### src/rtl/fsmc_pkg.sv
// rtl/fsmc_pkg.sv - shared types and defaults for the FSMC slot scheduler
package fsmc_pkg;

    localparam int          FSMC_CS_WIDTH        = 2;
    localparam int          FSMC_TIMEOUT_CYCLES  = 15;
    localparam logic [15:0] FSMC_DEFAULT_RD_DATA = 16'hDEAD;

    typedef enum logic [2:0] {
        ST_IDLE   = 3'd0,
        ST_RD_REQ = 3'd1,
        ST_HOLD   = 3'd2,
        ST_WR_ARM = 3'd3,
        ST_WR_REQ = 3'd4
    } fsmc_state_t;

    // Start event captured while a write request is still running.
    typedef struct packed {
        logic                     valid;
        logic                     is_read;
        logic [FSMC_CS_WIDTH-1:0] slot;
    } fsmc_pending_t;

endpackage

### src/rtl/fsmc_timeout_ctr.sv
// rtl/fsmc_timeout_ctr.sv - request-cycle counter flagging the last allowed cycle
// Ports: clk, reset (async, active-high), clear (restart at 0),
//        enable (count this cycle), expired (current cycle is cycle LIMIT).
module fsmc_timeout_ctr #(
    parameter int LIMIT = 15
) (
    input  logic clk,
    input  logic reset,
    input  logic clear,
    input  logic enable,
    output logic expired
);

    localparam int CW = $clog2(LIMIT + 1);

    logic [CW-1:0] cnt;

    always_ff @(posedge clk or posedge reset) begin
        if (reset) begin
            cnt <= '0;
        end else if (clear) begin
            cnt <= '0;
        end else if (enable && !expired) begin
            cnt <= cnt + CW'(1);
        end
    end

    // The count starts at 0 on the first request cycle, so LIMIT-1 marks the
    // LIMIT-th cycle; the request ends on that cycle's edge if no ack arrives.
    assign expired = (cnt == CW'(LIMIT - 1));

endmodule

### src/rtl/fsmc_slot_scheduler.sv
// rtl/fsmc_slot_scheduler.sv - routes FSMC bridge transactions to one-hot peripheral slots
// Ports: clk, reset (async, active-high)
//        bus_cs/bus_state/bus_data in, bus_rd_data out   : FSMC bridge side
//        slot_req/slot_we/slot_wdata out, slot_rdata/slot_ack in : slot side
//        busy, err_pulse, err_count out                  : status
module fsmc_slot_scheduler
    import fsmc_pkg::*;
#(
    parameter int                    DATA_WIDTH      = 16,
    parameter int                    CS_WIDTH        = FSMC_CS_WIDTH,
    parameter int                    NUM_SLOTS       = 2 ** CS_WIDTH,
    parameter int                    TIMEOUT_CYCLES  = FSMC_TIMEOUT_CYCLES,
    parameter logic [DATA_WIDTH-1:0] DEFAULT_RD_DATA = DATA_WIDTH'(FSMC_DEFAULT_RD_DATA)
) (
    input  logic                            clk,
    input  logic                            reset,
    input  logic [NUM_SLOTS-1:0]            bus_cs,
    input  logic                            bus_state,
    input  logic [DATA_WIDTH-1:0]           bus_data,
    output logic [DATA_WIDTH-1:0]           bus_rd_data,
    output logic [NUM_SLOTS-1:0]            slot_req,
    output logic                            slot_we,
    output logic [DATA_WIDTH-1:0]           slot_wdata,
    input  logic [NUM_SLOTS*DATA_WIDTH-1:0] slot_rdata,
    input  logic [NUM_SLOTS-1:0]            slot_ack,
    output logic                            busy,
    output logic                            err_pulse,
    output logic [7:0]                      err_count
);

    fsmc_state_t         state, state_nx;
    fsmc_pending_t       pend;
    logic [NUM_SLOTS-1:0] prev_cs;
    logic [CS_WIDTH-1:0] slot_idx, cs_idx, slot_load_val;
    logic [DATA_WIDTH-1:0] rdata_arr [NUM_SLOTS];
    logic start_evt, start_ok, start_bad, cs_idle, ack_sel;
    logic to_expired, to_clear, to_enable;
    logic slot_load, pend_store, pend_clear, err_evt;

    always_comb begin
        cs_idx = '0;
        for (int i = 0; i < NUM_SLOTS; i++) begin
            if (bus_cs[i]) cs_idx = CS_WIDTH'(i);
            rdata_arr[i] = slot_rdata[i*DATA_WIDTH +: DATA_WIDTH];
        end
    end

    // A start is the first cycle of a nonzero select after an idle select.
    assign start_evt = (prev_cs == '0) && (bus_cs != '0);
    assign start_ok  = start_evt && $onehot(bus_cs);
    assign start_bad = start_evt && !$onehot(bus_cs);
    assign cs_idle   = (bus_cs == '0);
    assign ack_sel   = slot_ack[slot_idx];

    fsmc_timeout_ctr #(
        .LIMIT (TIMEOUT_CYCLES)
    ) u_timeout (
        .clk     (clk),
        .reset   (reset),
        .clear   (to_clear),
        .enable  (to_enable),
        .expired (to_expired)
    );

    assign to_enable = (state == ST_RD_REQ) || (state == ST_WR_REQ);
    assign to_clear  = ((state_nx == ST_RD_REQ) || (state_nx == ST_WR_REQ)) && (state_nx != state);

    always_ff @(posedge clk or posedge reset) begin
        if (reset) state <= ST_IDLE;
        else       state <= state_nx;
    end

    always_comb begin
        state_nx      = state;
        slot_load     = 1'b0;
        slot_load_val = cs_idx;
        pend_store    = 1'b0;
        pend_clear    = 1'b0;
        err_evt       = 1'b0;
        case (state)
            ST_IDLE: begin
                if (start_ok) begin
                    state_nx  = bus_state ? ST_RD_REQ : ST_WR_ARM;
                    slot_load = 1'b1;
                end else if (start_bad) begin
                    err_evt = 1'b1;
                end
            end
            ST_RD_REQ: begin
                // Ack beats both abort and timeout on the same cycle.
                if (ack_sel) begin
                    state_nx = ST_HOLD;
                end else if (cs_idle) begin
                    state_nx = ST_IDLE;
                    err_evt  = 1'b1;
                end else if (to_expired) begin
                    state_nx = ST_HOLD;
                    err_evt  = 1'b1;
                end
            end
            ST_HOLD: begin
                if (cs_idle) state_nx = ST_IDLE;
            end
            ST_WR_ARM: begin
                if (cs_idle) state_nx = ST_WR_REQ;
            end
            ST_WR_REQ: begin
                if (!ack_sel && to_expired) err_evt = 1'b1;
                if (start_bad || (start_ok && pend.valid)) err_evt = 1'b1;
                if (ack_sel || to_expired) begin
                    // Chain straight into the queued transaction, skipping IDLE.
                    if (pend.valid) begin
                        state_nx      = pend.is_read ? ST_RD_REQ : ST_WR_ARM;
                        slot_load     = 1'b1;
                        slot_load_val = CS_WIDTH'(pend.slot);
                        pend_clear    = 1'b1;
                    end else if (start_ok) begin
                        state_nx  = bus_state ? ST_RD_REQ : ST_WR_ARM;
                        slot_load = 1'b1;
                    end else begin
                        state_nx = ST_IDLE;
                    end
                end else if (start_ok && !pend.valid) begin
                    pend_store = 1'b1;
                end
            end
            default: state_nx = ST_IDLE;
        endcase
    end

    always_comb begin
        slot_req = '0;
        if ((state == ST_RD_REQ) || (state == ST_WR_REQ)) slot_req[slot_idx] = 1'b1;
        slot_we = (state == ST_WR_REQ);
        busy    = (state != ST_IDLE);
    end

    always_ff @(posedge clk or posedge reset) begin
        if (reset) begin
            prev_cs     <= '0;
            slot_idx    <= '0;
            pend        <= '0;
            bus_rd_data <= '0;
            slot_wdata  <= '0;
            err_pulse   <= 1'b0;
            err_count   <= '0;
        end else begin
            prev_cs   <= bus_cs;
            err_pulse <= err_evt;
            if (slot_load) slot_idx <= slot_load_val;
            if (pend_clear) begin
                pend.valid <= 1'b0;
            end else if (pend_store) begin
                pend.valid   <= 1'b1;
                pend.is_read <= bus_state;
                pend.slot    <= FSMC_CS_WIDTH'(cs_idx);
            end
            if (state == ST_RD_REQ) begin
                if (ack_sel) bus_rd_data <= rdata_arr[slot_idx];
                else if (!cs_idle && to_expired) bus_rd_data <= DEFAULT_RD_DATA;
            end
            if ((state == ST_WR_ARM) && cs_idle) slot_wdata <= bus_data;
            if (err_evt && (err_count != 8'hFF)) err_count <= err_count + 8'd1;
        end
    end

endmodule

### config.mk
export PLATFORM = asap7
export DESIGN_NAME = fsmc_slot_scheduler
export DESIGN_NICKNAME = d
export VERILOG_FILES = /design/src/rtl/fsmc_pkg.sv /design/src/rtl/fsmc_timeout_ctr.sv /design/src/rtl/fsmc_slot_scheduler.sv
export SDC_FILE = /design/constraint.sdc
export NUM_CORES = 1
export LEC_CHECK = 0
export ABC_AREA = 1
export BUFFER_PORTS_ARGS = -buffer_cell BUFx4_ASAP7_75t_R
export CORE_MARGIN = 1
export CORE_UTILIZATION = 47
export CORNER = TC
export CTS_CLUSTER_SIZE = 10
export DETAILED_ROUTE_END_ITERATION = 6
export HOLD_SLACK_MARGIN = 6.0
export PLACE_DENSITY = 0.9
export SLEW_MARGIN = 5
export SYNTH_ARGS = -nofsm -noshare
export SYNTH_HDL_FRONTEND = slang
export SYNTH_SLANG_ARGS = --single-unit
### constraint.sdc
# times in ps, capacitances in fF
create_clock -name clk -period 270 [get_ports clk]
set_clock_uncertainty 20 [all_clocks]
set_input_delay 40.5 -clock clk [delete_from_list [all_inputs] [get_ports clk]]
set_output_delay 40.5 -clock clk [all_outputs]
set_load 2 [all_outputs]
==> results of run 1 <==
cells in the mapped netlist (9+ instances only):
master,n
AO21x1,25
DFFASRHQNx1,58
OA22x2,11
AND2x2,11
NOR2x1,40
AO22x1,21
OAI21x1,15
AOI21x1,14
BUFx2,9
AO221x1,16
INVx1,60
NAND2x1,18
per-layer routing:
layer / track usage (%) / share of wire (%)
M7: 0 / 0
M6: 0 / 0
M5: 5.525 / 7.1
M4: 2.447 / 10
M3: 22.99 / 54
M2: 20.90 / 29
how the worst max path moves through the flow:
| stage | to | startpoint | slack, ps | depth (start not counted) |
|---|---|---|---|---|
| 2_1_floorplan | err_count[5] | state[2] | -28 | 10 |
| 3_3_place_gp | err_count[0] | slot_idx[0] | -17 | 9 |
| 3_5_place_dp | err_count[0] | slot_idx[0] | -23 | 9 |
| 4_1_cts | slot_req[2] | state[0] | -53 | 7 |
| 5_1_grt | slot_req[2] | state[0] | -70 | 7 |
| 6_report | slot_req[2] | state[0] | -57 | 7 |
worst max-delay path: cells and delay by family, from the launching register on:
| kind | cells | cell delay (ps) |
|---|---|---|
| buffers and inverters | 4 | 63 |
| DFF | 1 | 74 |
| and+or+nand+nor | 3 | 64 |
cell type report:
cell class,count,area (um^2),area share (%)
clock buffer,14,1.516,1.752
tap,76,2.216,2.561
inverter,68,3.324,3.842
timing repair buffer,296,28.82,33.31
sequential,58,21.99,25.41
clock inverter,2,0.1750,0.2022
multi-input combinational,214,25.95,29.99
tie,58,2.537,2.932
power by group:
part	total [mW]	switching (mW)	internal, mW
Combinational	0.635	0.284	0.352
Clock	0.196	0.0972	0.0988
Sequential	0.300	0.0298	0.270
Total	1.13	0.411	0.721
state kept, by name, indices dropped and copies added (netlist names):
| register | count |
|---|---|
| slot_idx | 2 |
| bus_rd_data | 16 |
| state | 3 |
| pend | 4 |
| prev_cs | 4 |
| err_count | 8 |
| u_timeout.cnt | 4 |
| slot_wdata | 16 |
| err_pulse | 1 |
cells by family (layout without fill, tap and decap cells):
kind of cell	count (synthesis)	after routing
flip-flops	58	58
AO/OA/AOI/OAI	105	105
XOR/XNOR	9	9
AND/OR/NAND/NOR	100	100
buffers and inverters	82	380
other	1	58
per-stage QoR:
step / instances / setup WS, ps / area, um^2 / utilization [%]
finish: 786 / -57.00 / 86.53 / 81.77
CTS: 759 / -53.04 / 83.06 / 78.49
detailed placement: 668 / -22.84 / 73.85 / 69.79
global route: 786 / -69.98 / 86.53 / 81.77
floorplan: 412 / -27.82 / 53.28 / -
global placement: 668 / -16.93 / 73.85 / 69.79
placed cells by master, fill, tap and decap left out, drive strengths merged, types with 10 or more instances in the layout:
| cell | count |
|---|---|
| OAI21 | 15 |
| AND3 | 10 |
| AO22 | 21 |
| TIEHI | 58 |
| INV | 70 |
| AO21 | 27 |
| NOR2 | 45 |
| NAND2 | 26 |
| DFFASRHQN | 58 |
| BUF | 310 |
| AOI21 | 14 |
| OA22 | 11 |
| AND2 | 12 |
| AO221 | 16 |
what timing repair did:
action | 4_1_cts | 5_1_grt
endpoints found under the setup margin | 40 | 59
hold buffers | 59 | 18
pin swaps | 22 | 13
setup buffers | 16 | 6
endpoints found under the hold margin | 90 | 14
gates cloned | 1 | 4
resized for setup | 45 | 34
==> metrics.md, run 1 <==
| Metric | Value |
|---|---|
| Max transition margin | 66.90% |
| GRT Util Overall | 10.61% |
| First-pass GRT wire length | 2081 um |
| Fin Setup TNS | -1858 ps |
| H-tree levels | 3 |
| Worst-path cell chain | INVx1 > AND3x4 > NOR2x2 > INVx3 > BUFx6f > AND2x4 > BUFx6f |
| Status | complete, but fails checks |
| Clock latency on the worst-skew pair | 63 ps |
| Via/cell ratio | 6.122 |
| CP Max Fanout | 4 |
| Simple-gate area share of the yosys netlist | 19.76% |
| Final setup viols | 59 |
| Yosys top cell by area | DFFASRHQNx1 |
| Worst R2R Setup Slack | -52 ps |
| XOR/XNOR Fraction of Synth Area | 2.884% |
| Worst r2r src | state[2] |
| Worst path arrival time | 267 ps |
| Fin nets | 796 |
| Failing checks | setup timing |
| Routed WL | 1560 um |
| Num CTS Buffers | 9 |
| Clk buf depth | 2 |
| Vias post-DR | 4812 |
| Syn-to-layout area delta | 71.18% |
| M3 routed WL | 837 um |
| Share of cells above drive strength 1 | 56.76% |
| Max cap viols | 0 |
| Register clock-pin slew on the reported worst setup and hold paths | 31 ps |
| PnR worst setup slack | -57.00 ps |
| Die Wd | 12.37 um |
| Hold Crit Depth | 3 |
| CP Data Required Time | 210 ps |
| Max rail drop VDD | 6.550 mV |
| Largest net degree at the start of global routing | 35 |
| FF-to-FF End | err_count[0] |
| Synth area leaders | DFFASRHQNx1 43%, NOR2x1 6.9%, AO22x1 5.5%, INVx1 5.2%, AO221x1 4.6% |
| RSZ-0062 raised after global routing | yes |
| Asr flop ratio synth | 100.0% |
| Leakage | 83.00 nW |
| Endpoint class of the critical path | output port |
| Fin crit share | 121.1% |
| Pwr dens | 13080 mW/mm^2 |
| Residual DRC | 0 |
| WL/cell | 1.985 um |
| #FFs+latches synth | 58 |
| Hold Fails Final Rpt | 0 |
| Synth cell types | 34 |
| Vias in the first global route | 4577 |
| Root buffer cell | BUFx2 |
| Hold_sp | slot_rdata[28] |
| # port buffers | 137 |
| Top FF cell, synth | DFFASRHQNx1 |
| Share of the synthesized area in the top cell type | 43.50% |
| Share of the synthesized area in compound gates (AO/OA/AOI/OAI) | 24.95% |
| Synth warn | 1 |
| DRT Pass-1 Iters | 4 |
| GP Congestion | 0.5281 |
| Main combinational cell family by area after synthesis | compound AO/OA/AOI/OAI gates |
| Worst path max stage delay | 74 ps |
| Slowest CP cell | DFFASRHQNx1 |
| Final period demand of the worst path | 327.0 ps |
| Fillcell total | 397 |
| Worst-Margin Slew | 105.9 ps |
| IO Count | 138 |
| Post-DP HPWL | 953.7 um |
| Syn avg cell area | 0.1424 um^2 |
| Adder-Cell Fraction of Synth Area | 0% |
| Setup Crit Path Kind | register to output port |
| Initial Utilization | 47.77% |
| Detailed-routing wirelength on M2 | 450 um |
| ANT nets after route | 0 |
| FF-to-FF path depth | 8 |
| Fmax | 3.058 GHz |
| Die ar. | 153.0 um^2 |
| Sink Count | 58 |
| Hold path endpoint | bus_rd_data[12] |
| Post-Synthesis Cells | 355 |
| Seq/Total Area, Yosys | 43.50% |
| Rows | 38 |
| Cell area after synthesis | 50.55 um^2 |
| Die Y | 12.37 um |
| Crit path launch type | register |
| M4 WL | 161 um |
| Worst Hold Class | primary input to register |
| CTS tree | built |
| 1st-iter DRT viols | 63 |
| Core box area | 105.8 um^2 |
| Most frequent CP cell | BUFx6f |
| Hold slack | 11.97 ps |
| N_diodes | 0 |
| Power, Total | 1.131 mW |
| Final Max Tran Viols | 0 |
| Gr ovfl total | 0 |
Note: power is estimated with default switching activity, not from simulation.
==> run 2, diff against run 1 <==
Settings changed: GPL_TIMING_DRIVEN set to 0.
==> run 2 against run 1 <==
Net effect: the flow still finishes with violations (setup timing); cell count is 3.8% lower; cell area decreased by 3.4%; via count is 4.6% lower; critical path depth decreased by 1.
==> metrics.md, run 2 (synthesized netlist as in run 1, its figures left out) <==
| Metric | Value |
|---|---|
| Vias post-DR | 4590 (-4.6%) |
| M2 Use GR | 20.53% (-0.37 points) |
| Slowest CP cell | DFFASRHQNx1 |
| Core box area | 105.8 um^2 (unchanged) |
| Internal Power | 673.9 uW (-6.5%) |
| Die Y | 12.37 um (unchanged) |
| Fin Setup TNS | -1257 ps (+600.6 ps) |
| Clock latency on the worst-skew pair | 63 ps (about the same) |
| Rows | 38 (unchanged) |
| Initial Utilization | 47.77% (unchanged) |
| Worst path arrival time | 262 ps (-5 ps) |
| Post-DP HPWL | 987.5 um (+3.5%) |
| Sink Count | 58 (unchanged) |
| GP Congestion | 0.5411 (+2.5%) |
| Power share of the clock group | 19.0% (+1.7 points) |
| WL/cell | 1.795 um (-9.6%) |
| Syn-to-layout area delta | 65.45% |
| M4 GRT Util | 2.474% (+0.026 points) |
| Global routing's busiest layer | M3 |
| Max cap viols | 0 (unchanged) |
| PnR worst setup slack | -52.00 ps (+5.007 ps) |
| Vias in the first global route | 4503 (-1.6%) |
| CP Data Required Time | 210 ps (about the same) |
| Fmax | 3.106 GHz (+1.6%) |
| Commonest non-fill, non-tap cell in the layout | BUFx4 |
| # port buffers | 137 (unchanged) |
| Final period demand of the worst path | 322.0 ps (-5.007 ps) |
| RSZ-0062 raised after global routing | yes |
| Worst Hold Class | primary input to register |
| N_diodes | 0 (unchanged) |
| Num CTS Buffers | 9 (unchanged) |
| DRT Pass-1 Iters | 4 (unchanged) |
| Register clock-pin slew on the reported worst setup and hold paths | 33 ps (+2 ps) |
| NetSw | 391.0 uW (-4.8%) |
| Power, Total | 1.065 mW (-5.9%) |
| CTS tree | built |
| Clk buf depth | 2 (unchanged) |
| Worst-Margin Slew | 81.53 ps (-24.39 ps) |
| Pwr dens | 12740 mW/mm^2 (-2.6%) |
| Root buffer cell | BUFx2 |
| Max transition margin | 74.52% (+7.6 points) |
| First-pass GRT wire length | 2078 um (-0.14%) |
| Share of cells above drive strength 1 | 54.56% (-2.2 points) |
| Placed cell count | 627 (-6.1%) |
| M4 WL | 146 um (-9.3%) |
| Status | complete, but fails checks |
| M3 routed WL | 694 um (-17%) |
| Leakage | 77.97 nW (-6.1%) |
| Pre-CTS setup slack | -43.10 ps (-20.26 ps) |
| Largest net degree at the start of global routing | 26 (-26%) |
| M3 Use GR | 22.85% (-0.14 points) |
| Hold Fails Final Rpt | 0 (unchanged) |
| Registers with the most flip-flops | bus_rd_data (16), slot_wdata (16), err_count (8) |
| IO Count | 138 (unchanged) |
| Hold slack | 9.040 ps (-2.926 ps) |
| Routed WL | 1357 um (-13%) |
| ANT nets after route | 0 (unchanged) |
| Die ar. | 153.0 um^2 (unchanged) |
| Die Wd | 12.37 um (unchanged) |
| Worst-path cell chain | BUFx3 > AND3x4 > NOR2x2 > INVx4 > AND2x4 > BUFx6f |
| Final setup viols | 41 (-31%) |
| GRT Util Overall | 10.54% (-0.077 points) |
| Detailed-routing wirelength on M2 | 409 um (-9.1%) |
| H-tree levels | 3 (unchanged) |
| CP Max Fanout | 6 (+2) |
| Finished Cell Area | 83.63 um^2 (-3.4%) |
| 1st-iter DRT viols | 93 (+48%) |
| Top Family by Delay on Critical Path | flip-flops |
| Gate power share | 52.8% (-3.3 points) |
| Sw frac | 36.71% (+0.42 points) |
| Gr ovfl total | 0 (unchanged) |
| Crit path buffers/inverters | 3 (-1) |
| Sequential share of power | 28.3% (+1.8 points) |
| Fin nets | 766 (-3.8%) |
| Max rail drop VDD | 6.178 mV (-5.7%) |
| Fin crit share | 119.3% (-1.9 points) |
| Via/cell ratio | 6.071 (-0.83%) |
| Crit path launch type | register |
| Failing checks | setup timing |
| Worst path max stage delay | 73 ps (about the same) |
| Cell Count, Final, Fillers Out | 756 (-3.8%) |
| Setup Crit Path Kind | register to output port |
| Endpoint class of the critical path | output port |
| Highest-count cells in the layout ignoring fill and taps | 131 x BUFx4, 86 x BUFx2, 58 x DFFASRHQNx1, 58 x TIEHIx1, 51 x INVx1 |
| Final Max Tran Viols | 0 (unchanged) |
| Residual DRC | 0 (unchanged) |
| Final cell utilization of the core | 79.03% (-2.7 points) |
| Dpl cell area | 70.04 um^2 (-5.2%) |
==> run 2: cell types whose count changed in the layout (fill, tap and decap cells not counted), sizes merged <==
cell	previous run	this run
BUF	310	280
==> run 2: power groups by stage <==
stage / logic (mW) / registers [mW] / clock network (mW)
after floorplan: 0.318 / 0.306 / 0
after global placement: 0.442 / 0.309 / 0
after detailed placement: 0.453 / 0.310 / 0
after CTS: 0.519 / 0.301 / 0.202
after global routing: 0.585 / 0.303 / 0.213
final: 0.562 / 0.301 / 0.202
==> run 2: layer usage <==
metal | vias to the layer above | share of wire (%)
M6 | 0 | 0
M1 | 1753 | -
M3 | 330 | 51
M7 | - | 0
M4 | 95 | 11
M5 | 0 | 7.9
M2 | 2412 | 30
==> run 2: path summary, 6_finish.rpt <==
check | startpoint | end | slack (ps) | cells after the start
max | state[2] | slot_req[3] | -52 | 6
min | slot_rdata[26] | bus_rd_data[10] | 9 | 3
max reg2reg | state[2] | err_count[2] | -42 | 10
min reg2reg | err_count[4] | err_count[4] | 35 | 1
max in group asynchronous | reset | pend[0] | 122 | 6
min in group asynchronous | reset | slot_wdata[5] | 26 | 5
==> run 2: layout make-up <==
class                   instances  area (um^2)
multi-input cells             214        25.65
repair buffers                255        24.58
fillers                       442        22.19
flip-flops and latches         58        21.99
inverters                      68        3.383
tie cells                      58        2.537
well taps                      76        2.216
clock buffers                  14        1.589
plain buffers                  11        1.516
clock inverters                 2       0.1750
==> run 2: what timing repair did <==
item	in CTS	in global routing
resized for setup	56	35
hold endpoints to repair	41	19
setup endpoints to repair	56	59
pin swaps	26	15
hold buffers	55	22
gates cloned	2	2
setup buffers	21	14
==> run 2: worst reg2reg max path, stage delays in order (launching register included) <==
cell         delay (ps)
DFFASRHQNx1          71
BUFx3                25
AND3x4               30
NOR2x2               15
INVx4                16
BUFx3                23
NAND3x2              11
AOI21x1              29
BUFx6f               33
NAND2x2              11
OAI21x1               8
